**config.mk**
```make
export PLATFORM = asap7
export DESIGN_NAME = input_conditioner
export DESIGN_NICKNAME = d
export VERILOG_FILES = /design/src/rtl/input_cond_pkg.sv /design/src/rtl/input_conditioner_debounce_ch.sv /design/src/rtl/input_conditioner.sv
export SDC_FILE = /design/constraint.sdc
export NUM_CORES = 1
export LEC_CHECK = 0
export ABC_CLOCK_PERIOD_IN_PS = 230
export BUFFER_PORTS_ARGS = -buffer_cell BUFx2_ASAP7_75t_R
export CAP_MARGIN = 20
export CORE_ASPECT_RATIO = 1.1
export CORE_MARGIN = 1.5
export CORE_UTILIZATION = 38
export CORNER = TC
export DETAILED_ROUTE_END_ITERATION = 16
export SLEW_MARGIN = 10
export SYNTH_ARGS = -nofsm -noshare
export SYNTH_HDL_FRONTEND = slang
export SYNTH_SLANG_ARGS = --single-unit
```
**constraint.sdc**
```tcl
# times in ps, capacitances in fF
create_clock -name clk -period 230 [get_ports clk]
set_input_delay 23 -clock clk [delete_from_list [all_inputs] [get_ports clk]]
set_output_delay 23 -clock clk [all_outputs]
set_load 1 [all_outputs]
```
**src/rtl/input_cond_pkg.sv**
```systemverilog
// Shared types, default parameters and counter-width helpers for input_conditioner.
package input_cond_pkg;

    localparam int DEF_NUM_SW          = 7;
    localparam int DEF_NUM_BTN         = 2;
    localparam int DEF_DEBOUNCE_CYCLES = 16;
    localparam int DEF_LONG_CYCLES     = 1000;

    typedef struct packed {
        logic level;
        logic rise;
        logic fall;
    } ch_out_t;

    // Debounce counter holds 0..n-1; kept at least one bit wide for n=1.
    function automatic int db_cnt_w(input int n);
        return (n <= 1) ? 1 : $clog2(n);
    endfunction

    // Hold counter must reach n itself, hence n+1 states.
    function automatic int hold_cnt_w(input int n);
        return (n <= 0) ? 1 : $clog2(n + 1);
    endfunction

endpackage

```
**src/rtl/input_conditioner_debounce_ch.sv**
```systemverilog
// Single-channel two-flop synchroniser and debouncer with registered level/rise/fall.
module debounce_ch
    import input_cond_pkg::*;
#(
    parameter int DEBOUNCE_CYCLES = DEF_DEBOUNCE_CYCLES
) (
    input  logic    clk,
    input  logic    rst_n,
    input  logic    raw,
    output ch_out_t ch
);

    localparam int CW = db_cnt_w(DEBOUNCE_CYCLES);
    localparam logic [CW-1:0] C_MAX = CW'(DEBOUNCE_CYCLES - 1);

    logic          sync1, sync2;
    logic          stable;
    logic [CW-1:0] cnt;
    logic          level_q, rise_q, fall_q;

    always_ff @(posedge clk or negedge rst_n) begin
        if (!rst_n) begin
            sync1   <= 1'b0;
            sync2   <= 1'b0;
            stable  <= 1'b0;
            cnt     <= '0;
            level_q <= 1'b0;
            rise_q  <= 1'b0;
            fall_q  <= 1'b0;
        end else begin
            sync1 <= raw;
            sync2 <= sync1;
            // Any return to the stable value restarts the run.
            if (sync2 == stable) begin
                cnt <= '0;
            end else if (cnt == C_MAX) begin
                stable <= ~stable;
                cnt    <= '0;
            end else begin
                cnt <= cnt + 1'b1;
            end
            // Output stage: edges are detected against the previous registered level.
            level_q <= stable;
            rise_q  <= stable & ~level_q;
            fall_q  <= ~stable & level_q;
        end
    end

    assign ch = '{level: level_q, rise: rise_q, fall: fall_q};

endmodule

```
**src/rtl/input_conditioner.sv**
```systemverilog
// Switch/button front end: per-channel debounce, button inversion, optional long-press.
// Long-press detection is built only when INPUT_COND_LONGPRESS_EN is defined.
module input_conditioner
    import input_cond_pkg::*;
#(
    parameter int NUM_SW          = DEF_NUM_SW,
    parameter int NUM_BTN         = DEF_NUM_BTN,
    parameter int DEBOUNCE_CYCLES = DEF_DEBOUNCE_CYCLES,
    parameter int LONG_CYCLES     = DEF_LONG_CYCLES
) (
    input  logic               clk,
    input  logic               rst_n,
    input  logic [NUM_SW-1:0]  sw_in,
    input  logic [NUM_BTN-1:0] btn_n_in,
    output logic [NUM_SW-1:0]  sw_level,
    output logic [NUM_SW-1:0]  sw_change,
    output logic [NUM_BTN-1:0] btn_level,
    output logic [NUM_BTN-1:0] btn_press,
    output logic [NUM_BTN-1:0] btn_release,
    output logic [NUM_BTN-1:0] btn_long
);

    ch_out_t sw_ch  [NUM_SW];
    ch_out_t btn_ch [NUM_BTN];

    for (genvar i = 0; i < NUM_SW; i++) begin : g_sw
        debounce_ch #(.DEBOUNCE_CYCLES(DEBOUNCE_CYCLES)) u_db (
            .clk   (clk),
            .rst_n (rst_n),
            .raw   (sw_in[i]),
            .ch    (sw_ch[i])
        );
        assign sw_level[i]  = sw_ch[i].level;
        assign sw_change[i] = sw_ch[i].rise | sw_ch[i].fall;
    end

    for (genvar i = 0; i < NUM_BTN; i++) begin : g_btn
        debounce_ch #(.DEBOUNCE_CYCLES(DEBOUNCE_CYCLES)) u_db (
            .clk   (clk),
            .rst_n (rst_n),
            .raw   (~btn_n_in[i]),
            .ch    (btn_ch[i])
        );
        assign btn_level[i]   = btn_ch[i].level;
        assign btn_press[i]   = btn_ch[i].rise;
        assign btn_release[i] = btn_ch[i].fall;

`ifdef INPUT_COND_LONGPRESS_EN
        localparam int HW = hold_cnt_w(LONG_CYCLES);
        localparam logic [HW-1:0] HOLD_MAX = HW'(LONG_CYCLES);

        logic [HW-1:0] hold_cnt;
        logic          long_q;

        // Saturating at HOLD_MAX guarantees a single pulse per press.
        always_ff @(posedge clk or negedge rst_n) begin
            if (!rst_n) begin
                hold_cnt <= '0;
                long_q   <= 1'b0;
            end else if (btn_ch[i].level) begin
                if (hold_cnt != HOLD_MAX) begin
                    hold_cnt <= hold_cnt + 1'b1;
                end
                long_q <= (hold_cnt == HOLD_MAX - 1'b1);
            end else begin
                hold_cnt <= '0;
                long_q   <= 1'b0;
            end
        end

        assign btn_long[i] = long_q;
`else
        assign btn_long[i] = 1'b0;
`endif
    end

endmodule

```
**asap7_excerpts/config.mk**
```make
# Excerpt of asap7/config.mk
# The design's config.mk overrides what is set with ?=.
export DONT_USE_CELLS          = *x1p*_ASAP7* *xp*_ASAP7*
export DONT_USE_CELLS          += SDF* ICG*
export MIN_ROUTING_LAYER       ?= M2
export MIN_CLK_ROUTING_LAYER   ?= M4
export MAX_ROUTING_LAYER       ?= M7
```
**asap7_excerpts/tech.lef**
```lef
# Excerpt of asap7/lef/asap7_tech_1x_201209.lef
LAYER M2
  TYPE ROUTING ;
  DIRECTION HORIZONTAL ;
  WIDTH 0.018 ;
  PITCH 0.045 0.036 ;
END M2
LAYER M3
  TYPE ROUTING ;
  DIRECTION VERTICAL ;
  PITCH 0.036 ;
  WIDTH 0.018 ;
END M3
LAYER M4
  TYPE ROUTING ;
  DIRECTION HORIZONTAL ;
  PITCH 0.048 ;
  WIDTH 0.024 ;
END M4
LAYER M5
  TYPE ROUTING ;
  DIRECTION VERTICAL ;
  PITCH 0.048 ;
  WIDTH 0.024 ;
END M5
LAYER M6
  TYPE ROUTING ;
  DIRECTION HORIZONTAL ;
  PITCH 0.064 ;
  WIDTH 0.032 ;
END M6
LAYER M7
  TYPE ROUTING ;
  DIRECTION VERTICAL ;
  PITCH 0.064 ;
  WIDTH 0.032 ;
  TYPE ROUTING ;
  DIRECTION VERTICAL ;
END M7
# Excerpt of asap7/lef/asap7sc7p5t_28_R_1x_220121a.lef
SITE asap7sc7p5t
  CLASS CORE ;
  SIZE 0.054 BY 0.270 ;
END asap7sc7p5t
```
**asap7_excerpts/setRC.tcl**
```tcl
# Excerpt of asap7/setRC.tcl
# kohm/um and fF/um, for estimates until the routed wires are extracted.
set_layer_rc -layer M2 -resistance 4.62311E-02 -capacitance 1.84542E-01
set_layer_rc -layer M3 -resistance 3.63251E-02 -capacitance 1.53955E-01
set_layer_rc -layer M4 -resistance 2.03083E-02 -capacitance 1.89434E-01
set_layer_rc -layer M5 -resistance 1.93005E-02 -capacitance 1.71593E-01
set_layer_rc -layer M6 -resistance 1.18619E-02 -capacitance 1.76146E-01
set_layer_rc -layer M7 -resistance 1.25311E-02 -capacitance 1.47030E-01
set_wire_rc -signal -resistance 3.23151E-02 -capacitance 1.73323E-01
set_wire_rc -clock -resistance 5.13971E-02 -capacitance 1.44549E-01
```
**asap7_excerpts/cells.lib**
```liberty
/* An excerpt, not the whole library; the values are those that the flow read. Cells: for some kinds
   of gate, the type with the most instances after synthesis of the first run. It also covers part
   of the worst setup path after layout of the first run. Delay tables are given for some arcs of
   that path. Units and nominal conditions, the same in each file, are given once. Everything else
   is left out. */
/* asap7/lib/NLDM/asap7sc7p5t_INVBUF_RVT_TT_nldm_220122.lib.gz */
library (asap7sc7p5t_INVBUF_RVT_TT_nldm_211120) {
  delay_model : table_lookup;
  capacitive_load_unit (1,ff);
  leakage_power_unit : "1pW";
  time_unit : "1ps";
  voltage_unit : "1V";
  input_threshold_pct_fall : 50;
  input_threshold_pct_rise : 50;
  nom_temperature : 25;
  nom_voltage : 0.7;
  output_threshold_pct_fall : 50;
  output_threshold_pct_rise : 50;
  slew_lower_threshold_pct_fall : 10;
  slew_lower_threshold_pct_rise : 10;
  slew_upper_threshold_pct_fall : 90;
  slew_upper_threshold_pct_rise : 90;
  operating_conditions (PVT_0P7V_25C) {
    process : 1;
    temperature : 25;
    voltage : 0.7;
  }
  lu_table_template (delay_template_7x7_x1) {
    variable_1 : input_net_transition;
    variable_2 : total_output_net_capacitance;
  }
  cell (BUFx2_ASAP7_75t_R) {
    area : 0.0729;
    pin (Y) {
      direction : output;
      function : "A";
      max_capacitance : 92.16;
      timing () {
        related_pin : "A";
        timing_sense : positive_unate;
        timing_type : combinational;
        cell_rise (delay_template_7x7_x1) {
          index_1 ("5, 10, 20, 40, 80, 160, 320");
          index_2 ("1.44, 2.88, 5.76, 11.52, 23.04, 46.08, 92.16");
          values ( \
            "17.1391, 20.4947, 26.5415, 38.1179, 60.9729, 106.576, 197.685", \
            "18.9382, 22.2233, 28.3809, 39.8884, 62.7182, 108.327, 199.436", \
            "22.2077, 25.515, 31.5351, 43.0399, 65.9169, 111.526, 202.637", \
            "27.6291, 31.04, 37.1229, 48.6769, 71.4952, 117.088, 208.215", \
            "34.9755, 38.488, 44.615, 56.2311, 79.1033, 124.755, 215.846", \
            "44.65, 48.4698, 54.6971, 66.3408, 89.2373, 135.164, 226.117", \
            "56.8816, 61.3067, 67.9985, 79.7046, 102.412, 148.057, 239.265" \
          );
        }
      }
    }
    pin (A) {
      direction : input;
      capacitance : 0.534279;
      rise_capacitance : 0.534279;
      fall_capacitance : 0.53423;
    }
  }
  cell (INVx1_ASAP7_75t_R) {
    area : 0.04374;
    leakage_power () {
      value : 51.1588;
    }
    pin (Y) {
      direction : output;
      function : "!A";
      max_capacitance : 46.08;
      timing () {
        related_pin : "A";
        timing_sense : negative_unate;
        timing_type : combinational;
        cell_rise (delay_template_7x7_x1) {
          index_1 ("5, 10, 20, 40, 80, 160, 320");
          index_2 ("0.72, 1.44, 2.88, 5.76, 11.52, 23.04, 46.08");
          values ( \
            "6.90715, 9.84125, 15.5755, 26.9756, 49.6911, 95.0852, 185.841", \
            "8.69936, 11.6159, 17.3129, 28.738, 51.4415, 96.774, 187.526", \
            "11.5932, 15.2686, 21.1646, 32.4575, 55.0418, 100.506, 191.151", \
            "15.6899, 20.6986, 28.2361, 39.9619, 62.513, 107.798, 198.791", \
            "21.0838, 28.1233, 38.7407, 54.3196, 77.9532, 123.03, 213.516", \
            "28.5652, 38.3047, 53.061, 74.7708, 106.1, 154.007, 243.749", \
            "38.8422, 52.0426, 72.259, 102.852, 146.785, 210.057, 305.864" \
          );
        }
      }
    }
    pin (A) {
      direction : input;
      capacitance : 0.619928;
      rise_capacitance : 0.619928;
      fall_capacitance : 0.619647;
    }
  }
}
/* asap7/lib/NLDM/asap7sc7p5t_SEQ_RVT_TT_nldm_220123.lib */
library (asap7sc7p5t_SEQ_RVT_TT_nldm_220123) {
  cell (DFFASRHQNx1_ASAP7_75t_R) {
    area : 0.37908;
    leakage_power () {
      value : 288.555;
    }
    pin (QN) {
      direction : output;
      function : "IQN";
      max_capacitance : 46.08;
    }
    pin (CLK) {
      direction : input;
      capacitance : 0.462899;
      rise_capacitance : 0.462899;
      fall_capacitance : 0.461096;
    }
    pin (D) {
      direction : input;
      capacitance : 0.561679;
      rise_capacitance : 0.561679;
      fall_capacitance : 0.558755;
    }
    pin (RESETN) {
      direction : input;
      capacitance : 0.73979;
      rise_capacitance : 0.73979;
      fall_capacitance : 0.737324;
    }
    pin (SETN) {
      direction : input;
      capacitance : 1.07945;
      rise_capacitance : 1.07724;
      fall_capacitance : 1.07945;
    }
    ff (IQN,IQNN) {
      clear : "!SETN";
      clocked_on : "CLK";
      next_state : "!D";
      preset : "!RESETN";
    }
  }
}
/* asap7/lib/NLDM/asap7sc7p5t_SIMPLE_RVT_TT_nldm_211120.lib.gz */
library (asap7sc7p5t_SIMPLE_RVT_TT_nldm_211120) {
  cell (AND2x2_ASAP7_75t_R) {
    area : 0.08748;
    leakage_power () {
      value : 149.786;
    }
    pin (Y) {
      direction : output;
      function : "(A * B)";
      max_capacitance : 92.16;
    }
    pin (A) {
      direction : input;
      capacitance : 0.483326;
      rise_capacitance : 0.483326;
      fall_capacitance : 0.470103;
    }
    pin (B) {
      direction : input;
      capacitance : 0.526322;
      rise_capacitance : 0.526025;
      fall_capacitance : 0.526322;
    }
  }
}
```
# --- After elaboration in Yosys (flattened, before gate mapping) ---
# Cells that the tools add are included.
word_totals:
  output_inout_bits: 22
  ff_bits: 90
  inputBits: 11
op_classes:
  n_addsub: 9
  n_mux: 18
  eq_ne: 18
  n_bitwise: 54
  reduce_logical: 9
op_table:
  columns: ["operator", "count"]
  rows:
  - ["4-bit two-way mux", 18]
  - ["4-bit by 1-bit adder with 4-bit output, second input constant", 9]
  - ["4-bit == test, second input constant", 9]
  - ["1-bit NOT", 29]
  - ["1-bit bitwise AND", 18]
  - ["2-bit AND reduction", 9]
  - ["1-bit == test", 9]
  - ["1-bit OR", 7]

# --- Longest topological paths before layout ---
# Gate-level depths: netlist of the first run.
depth:
  ltp_word: 3
  ltp_mapped: 3
  mapped_depth_nobuf: 3

# --- Cells and area by module ---
# Synthesis of the first run repeated with hierarchy kept, for this count alone.
unflattened:
  cells_unflattened: 318
  hier_area_um2: 53.202
by_module_without_submodules:
  columns: ["mod", "cells_each", "area_per_inst_um2", "seq_area_each_um2", "instances"]
  rows:
  - ["debounce_ch", 34, 5.745, 3.791, 9]
  - ["input_conditioner", 12, 1.502, 0.000, 1]

# --- Least setup slack after synthesis of the first run ---
# OpenSTA, ideal clock, no wires.
synth_timing:
  path_kind: "register to register"
  from: "register g_sw[5].u_db.cnt[0]"
  to: "register g_sw[5].u_db.stable"
  arrival_time_ps: 155.1
  required_time_ps: 211.2
  setup_time_ps: 18.8
  path_stages_with_launch: 4
  slack_ps: 56.1
  n_path_buf: 0
  synth_period_minus_slack_ps: 173.9
  cell_sequence: "DFFASRHQNx1 OR4x1 NAND2x1 OA21x2"
synth_via:
  elab_chain_cells: 2
synth_lines:
  columns: ["item", "line_no", "text"]
  rows:
  - ["start, declared", "input_conditioner_debounce_ch.sv:18", "logic [CW-1:0] cnt;"]
  - ["start signal, assigned", "input_conditioner_debounce_ch.sv:40", "cnt <= cnt + 1'b1;"]
  - ["4-bit == test", "input_conditioner_debounce_ch.sv:36", "end else if (cnt == C_MAX) begin"]
  - ["2-bit AND reduction (no line)", null, null]
  - ["end signal, assigned", "input_conditioner_debounce_ch.sv:37", "stable <= ~stable;"]
  - ["end, declared", "input_conditioner_debounce_ch.sv:17", "logic stable;"]
# No other way between the ends.
# A chain may end at the register's enable or synchronous reset.

# --- Final worst setup path of the first run ---
layout_timing:
  from: "register g_sw[6].u_db.level_q"
  to: "output sw_level[6]"
layout_lines:
  columns: ["item", "line_no", "text"]
  rows:
  - ["start, declared", "input_conditioner_debounce_ch.sv:19", "logic level_q, rise_q, fall_q;"]
  - ["start signal, assigned", "input_conditioner_debounce_ch.sv:43", "level_q <= stable;"]
  - ["end, declared", "input_conditioner.sv:15", "output logic [NUM_SW-1:0] sw_level,"]
# No word-level cell between the ends.

# --- Cells and area after synthesis of the first run, for the excerpt's cell types ---
synth_cell_usage:
  columns: ["lib_cell", "count", "area_um2"]
  rows:
  - ["DFFASRHQNx1", 90, 34.117]
  - ["INVx1", 42, 1.837]
  - ["AND2x2", 36, 3.149]
  - ["BUFx2", 15, 1.094]
  - ["types not in the excerpt (9)", 99, 10.410]
  - ["all cells", 282, 50.607]

# --- Worst setup path after layout of the first run, arc by arc ---
# Loads are pin plus wire capacitance. Wire resistance can move a delay away from a plain table lookup.
layout_path_start:
  path_kind: "register to output"
  launch_clk_at_ps: 63.2
layout_path_arcs:
  columns: ["lib_cell", "pins", "edge_in_out", "wire_delay_in_ps", "input_slew_ps", "fanout", "load_cap_fF", "cell_delay_ps", "t_out_ps"]
  rows:
  - ["DFFASRHQNx1", "CLK->QN", "rise->fall", 0.0, 25.2, 2, 1.44, 64.6, 127.8]
  - ["INVx1", "A->Y", "fall->rise", 0.1, 27.6, 2, 1.24, 16.2, 144.1]
  - ["BUFx2", "A->Y", "rise->rise", 0.0, 18.3, 1, 1.14, 20.9, 165.1]
layout_path_end:
  arrival_time_ps: 165.2
  required_time_ps: 207.0
  slack_ps: 41.8

==> results.py, run 1 <==
metrics = {
    "status": {
        "run_status": "completed",
    },
    "route": {
        "detail_route.vias_per_cell": 5.12,
        "m3WireLength_um": 333,
        "wl_per_cell_um": 1.24,
        "drtIter0Drc": 77,
        "drt.antenna.violating_nets": 0,
        "routed_m2_length_um": 253,
        "routed_wirelength_um": 647,
        "vias": 2677,
        "drc_errors": 0,
        "drt_pass1_iterations": 2,
        "detailroute.wirelength.m4_um": 31,
        "route.top_layer_used": "M5",
    },
    "worst_setup_path": {
        "worst-path-max-fanout": 2,
        "cp.arrival_ps": 165,
        "critPathMaxStageDelay_ps": 65,
        "path_delay_family": "flip-flops",
        "timing.rr.start": "g_sw[2].u_db.cnt[0]",
        "crit_path_cell_trace": "INVx1 > BUFx2",
        "ff2ff_path_depth": 3,
        "critPathRequiredTime_ps": 207,
        "reg2reg_to": "g_sw[2].u_db.stable",
        "critical_path_capture_point_type": "primary output",
        "critical_path.startpoint": "g_sw[6].u_db.level_q",
        "timing.critical_path.depth": 2,
        "worst_path_max_delay_cell": "DFFASRHQNx1",
        "worst-path-buf-inv": 2,
        "crit_type": "register to primary output",
        "worst_setup_path_endpoint": "sw_level[6]",
        "r2r_slack_ps": 44,
        "timing.critical_path.from_type": "register",
    },
    "worst_hold_path": {
        "worst_hold_path_type": "primary input to async pin",
    },
    "power_and_ir_drop": {
        "power-per-cell-area_nw_per_um2": 11300,
        "vdd_ir_drop_max_v": 0.00475,
        "power_leakage_nw": 38.3,
        "design_power_mw": 0.706,
    },
    "synthesis": {
        "most_numerous_cell_types_in_the_synthesized_netlist": "90 x DFFASRHQNx1, 42 x INVx1, 36 x AND2x2",
        "number_of_distinct_library_cells_after_synthesis": 13,
        "syn_area_per_cell_sq_um": 0.179,
        "synth_warnings": 1,
        "synthTopCellsByArea": "DFFASRHQNx1 67%, AND2x2 6.2%, XOR2x2 5.7%",
        "synth_top_area_share_pct": 67.4,
        "mappedNetlistArea_sq_um": 50.6,
        "synth_most_common_cell": "DFFASRHQNx1",
        "yosysSeqAreaShare_pct": 67.4,
        "top_ff_cell_synth": "DFFASRHQNx1",
        "syn_inst": 282,
        "ys_seq_elements": 90,
        "synth_top_cell_by_area": "DFFASRHQNx1",
        "async_reset_ff_share_pct": 100,
    },
    "clock_tree": {
        "root_buffer": "BUFx4",
        "clk_latency_ps": 64,
        "clock_tree_buffer_depth": 2,
        "cts_htree_levels": 3,
        "postCtsResizedCells": 0,
        "clk_transition_reported_paths_ps": 25,
        "clock-sinks": 90,
        "cts_setup_buffers": 0,
        "cts_buffers": 9,
        "cts_tree": "built",
        "cts_hold_buffers": 30,
    },
    "timing": {
        "period_minus_slack_ps": 188,
        "hold_viol_final": 0,
        "timing.max_slew.rel_slack_pct": 66.6,
        "sum_of_negative_setup_slack_ps": 0,
        "layout_worst_path_cycle_share_pct": 81.8,
        "finalSetupViolations": 0,
        "count_of_pins_over_their_slew_limit": 0,
        "worst_slew_pin_slew_ps": 107,
        "skew_ps": 4.12,
        "finalHoldWorstSlack_ps": 4.01,
        "clock.fmax_mhz": 5310,
        "unrepaired_setup_endpoints_after_global_routing": "false",
    },
    "global_routing": {
        "first_pass_grt_wire_length_um": 1130,
        "first_global_vias": 2641,
        "grt.overflow.total": 0,
        "grt_util_all_layers_pct": 4.06,
        "grt_start_max_net_pins": 38,
    },
    "place": {
        "numPortBuffers": 30,
        "detailed_place.area_sq_um": 58.5,
        "routabilityCongestion": 0.500,
        "dp_hpwl_um": 453,
    },
    "floorplan": {
        "num_io_pins": 33,
        "design.die.area_sq_um": 211,
        "dieWidth_um": 14.0,
        "die_h_um": 15.1,
        "placeableCoreArea_sq_um": 130,
        "initial_core_utilization_pct": 38.9,
        "row_count": 44,
    },
    "job": {
        "timing.max_cap.violations": 0,
    },
    "finish": {
        "final_design_area_no_fill_sq_um": 62.8,
        "area_delta_synth_final_pct": 24.0,
        "layout.nets": 441,
        "antennaDiodeCount": 0,
        "post_route_cells_drive_above_1_share_pct": 32.4,
    },
}
[power by group]
group | leakage, nW | internal (mW) | switching (mW)
Clock | 2.69 | 0.161 | 0.149
Combinational | 21.8 | 0.0351 | 0.0338
Sequential | 13.8 | 0.309 | 0.0179
Total | 38.3 | 0.505 | 0.201
[tightest hold or removal path, delay by kind of cell]
| family | cells | cell delay, ps |
|---|---|---|
| buffers and inverters | 4 | 77 |
[placed cells by master, fill, tap and decap left out]
master	count
BUFx6f	2
BUFx8	1
OR4x1	9
INVx1	42
XOR2x2	18
OA21x2	9
DFFASRHQNx1	90
BUFx3	1
AND2x2	36
OAI21x1	9
TIELOx1	2
BUFx4	9
AND3x1	18
NAND2x1	25
TIEHIx1	90
BUFx10	4
INVx3	2
OR3x1	9
BUFx2	59
[final cells by class]
cell class / count / area [sq um]
multi-input combinational: 133 / 13.5
inverter: 42 / 1.84
clock inverter: 2 / 0.146
tie: 92 / 4.02
clock buffer: 14 / 1.91
tap: 88 / 2.57
fill: 674 / 67.5
timing repair buffer: 62 / 4.68
sequential: 90 / 34.1
[kinds of logic (layout without fill, tap and decap cells)]
family / Yosys count / after routing / synth area share, %
AND/OR/NAND/NOR: 97 / 97 / 17.0
XOR/XNOR: 18 / 18 / 5.70
buffers and inverters: 57 / 120 / 5.79
AO/OA/AOI/OAI: 18 / 18 / 3.89
other: 2 / 92 / 0.173
flip-flops: 90 / 90 / 67.4
[through the flow]
stage	utilization, %	std cells	setup slack (ps)
floorplan	-	372	56.1
global placement	44.9	477	51.1
detailed placement	44.9	477	49.0
CTS	48.2	523	37.7
global route	48.2	523	29.9
finish	48.2	523	41.8
[sequential cells by signal, indices dropped and copies added, names as in the netlist, 7 cells and up]
signal	flops
g_btn.u_db.cnt	8
g_sw.u_db.cnt	28
g_sw.u_db.fall_q	7
g_sw.u_db.level_q	7
g_sw.u_db.rise_q	7
g_sw.u_db.stable	7
g_sw.u_db.sync1	7
g_sw.u_db.sync2	7
[worst min-delay path by stage]
stage	startpoint	endpoint	slack, ps	cells after the start
after global placement	sw_in[0]	g_sw[0].u_db.sync1	28	1
final	rst_n	g_sw[2].u_db.cnt[3]	4	4
after floorplan	rst_n	g_btn[0].u_db.cnt[0]	2	0
after CTS	rst_n	g_sw[2].u_db.cnt[2]	4	4
after detailed placement	sw_in[0]	g_sw[0].u_db.sync1	28	1
after global routing	rst_n	g_sw[2].u_db.cnt[2]	0.5	4
[per-layer routing]
layer / global-route usage (%) / vias to the layer above
M5: 2.23 / 0
M4: 1.36 / 28
M1: - / 1057
M7: 0 / -
M6: 0 / 0
M3: 8.02 / 68
M2: 8.33 / 1524
Note: power is estimated with default switching activity, not from simulation.
==> inputs of run 2 (changes only) <==
ABC_CLOCK_PERIOD_IN_PS = 200   (was 230)
clock period = 200 ps   (was 230 ps; I/O delays follow)
==> results.py, run 2 (synthesized netlist as in run 1, its figures left out) <==
metrics = {
    "worst_setup_path": {
        "reg2reg_to": "g_sw[0].u_db.stable",
        "critPathRequiredTime_ps": 180,
        "critical_path_capture_point_type": "primary output",
        "crit_type": "register to primary output",
        "timing.rr.start": "g_sw[0].u_db.cnt[0]",
        "ff2ff_path_depth": 3,
        "r2r_slack_ps": 16,
        "critical_path.startpoint": "g_sw[6].u_db.level_q",
        "worst-path-max-fanout": 2,
        "timing.critical_path.from_type": "register",
        "worst_setup_path_endpoint": "sw_level[6]",
        "cp.arrival_ps": 165,
    },
    "timing": {
        "count_of_pins_over_their_slew_limit": 0,
        "worst_slew_pin_slew_ps": 58.8,
        "finalSetupViolations": 0,
        "clock.fmax_mhz": 5400,
        "finalHoldWorstSlack_ps": 1.88,
        "skew_ps": 4.16,
        "hold_viol_final": 0,
        "finalWorstSetupSlack_ps": 15.0,
        "layout_worst_path_cycle_share_pct": 92.5,
        "timing.max_slew.rel_slack_pct": 81.6,
        "unrepaired_setup_endpoints_after_global_routing": "false",
        "sum_of_negative_setup_slack_ps": 0,
        "period_minus_slack_ps": 185,
    },
    "place": {
        "routabilityCongestion": 0.498,
        "dp_hpwl_um": 463,
        "placement.setup.worst_slack_ps": 21.3,
        "detailed_place.area_sq_um": 59.3,
        "placed_cells_incl_taps": 486,
        "numPortBuffers": 30,
    },
    "finish": {
        "final_design_area_no_fill_sq_um": 63.2,
        "biggestRegsByFlops": "g_sw.u_db.cnt (28), g_btn.u_db.cnt (8)",
        "finalCoreUtilization_pct": 48.5,
        "antennaDiodeCount": 0,
        "mostFrequentLayoutCells": "90 x DFFASRHQNx1, 90 x TIEHIx1, 63 x BUFx2",
        "number_of_flip_flops_in_the_largest_register": 28,
        "area_delta_synth_final_pct": 24.9,
        "regMostFlops": "g_sw.u_db.cnt",
        "post_route_cells_drive_above_1_share_pct": 34.1,
        "layout.nets": 452,
        "final_cell_count_without_fillers": 534,
    },
    "job": {
        "timing.max_cap.violations": 0,
    },
    "global_routing": {
        "grt_start_max_net_pins": 32,
        "first_pass_grt_wire_length_um": 1120,
        "first_global_vias": 2699,
        "grt_util_all_layers_pct": 4.02,
        "grt.overflow.total": 0,
    },
    "floorplan": {
        "initial_core_utilization_pct": 38.9,
        "dieWidth_um": 14.0,
        "placeableCoreArea_sq_um": 130,
        "row_count": 44,
        "design.die.area_sq_um": 211,
        "die_h_um": 15.1,
        "num_io_pins": 33,
    },
    "route": {
        "routed_m2_length_um": 242,
        "wl_per_cell_um": 1.21,
        "m3WireLength_um": 333,
        "drc_errors": 0,
        "drtIter0Drc": 56,
        "vias": 2758,
        "drt_pass1_iterations": 2,
        "drt.antenna.violating_nets": 0,
        "detail_route.vias_per_cell": 5.16,
        "detailroute.wirelength.m4_um": 43,
        "routed_wirelength_um": 644,
    },
    "power_and_ir_drop": {
        "design_power_mw": 0.750,
        "vdd_ir_drop_max_v": 0.00479,
        "power-per-cell-area_nw_per_um2": 11900,
        "power_leakage_nw": 38.6,
    },
    "clock_tree": {
        "postCtsResizedCells": 0,
        "root_buffer": "BUFx4",
        "cts_tree": "built",
        "clk_transition_reported_paths_ps": 26,
        "clk_latency_ps": 64,
        "cts_htree_levels": 3,
        "clock-sinks": 90,
        "cts_buffers": 9,
        "clock_tree_buffer_depth": 2,
    },
    "worst_hold_path": {
        "worst_hold_path_type": "primary input to async pin",
    },
    "status": {
        "run_status": "completed",
    },
}
run 2: cell types whose count changed in the layout (fill, tap and decap cells not counted):
cell / delta
INVx3: +1
BUFx10: -4
INVx5: +1
BUFx3: +9
BUFx2: +4
run 2: cell type report:
cell class | instances | area [sq um]
clock buffers | 12 | 1.24
clock inverters | 4 | 0.321
fillers | 667 | 67.0
inverters | 42 | 1.84
multi-input cells | 133 | 13.5
flip-flops and latches | 90 | 34.1
well taps | 88 | 2.57
tie cells | 92 | 4.02
repair buffers | 73 | 5.61
run 2: routing by layer:
layer	vias up	track usage [%]	share of wire (%)
M5	0	1.79	3.9
M6	0	0	0
M7	-	0	0
M2	1566	8.18	38
M1	1079	-	-
M3	84	8.14	52
M4	29	1.55	6.7
run 2: repair_timing:
| action | in CTS | in global routing |
|---|---|---|
| setup buffers | 0 | 0 |
| hold endpoints to repair | 99 | 2 |
| hold buffers | 30 | 2 |
run 2: worst min-delay path by stage:
| stage | startpoint | to | slack [ps] | cells past startpoint |
|---|---|---|---|---|
| finish | rst_n | g_sw[5].u_db.sync2 | 2 | 4 |
| global route | sw_in[5] | g_sw[5].u_db.sync1 | 1 | 4 |
| CTS | sw_in[6] | g_sw[6].u_db.sync1 | 2 | 4 |
| detailed placement | rst_n | g_sw[3].u_db.sync2 | 25 | 1 |
| global placement | rst_n | g_sw[5].u_db.sync1 | 24 | 1 |
| floorplan | rst_n | g_btn[0].u_db.cnt[0] | -1 | 0 |
run 2: power by group:
group | internal, mW | total [mW] | switching (mW)
logic | 0.0451 | 0.0879 | 0.0427
registers | 0.356 | 0.374 | 0.0179
clock network | 0.117 | 0.289 | 0.172
run 2: critical path: stages, from the launching register on:
cell and delay [ps]:
DFFASRHQNx1 65, INVx1 16, BUFx2 21
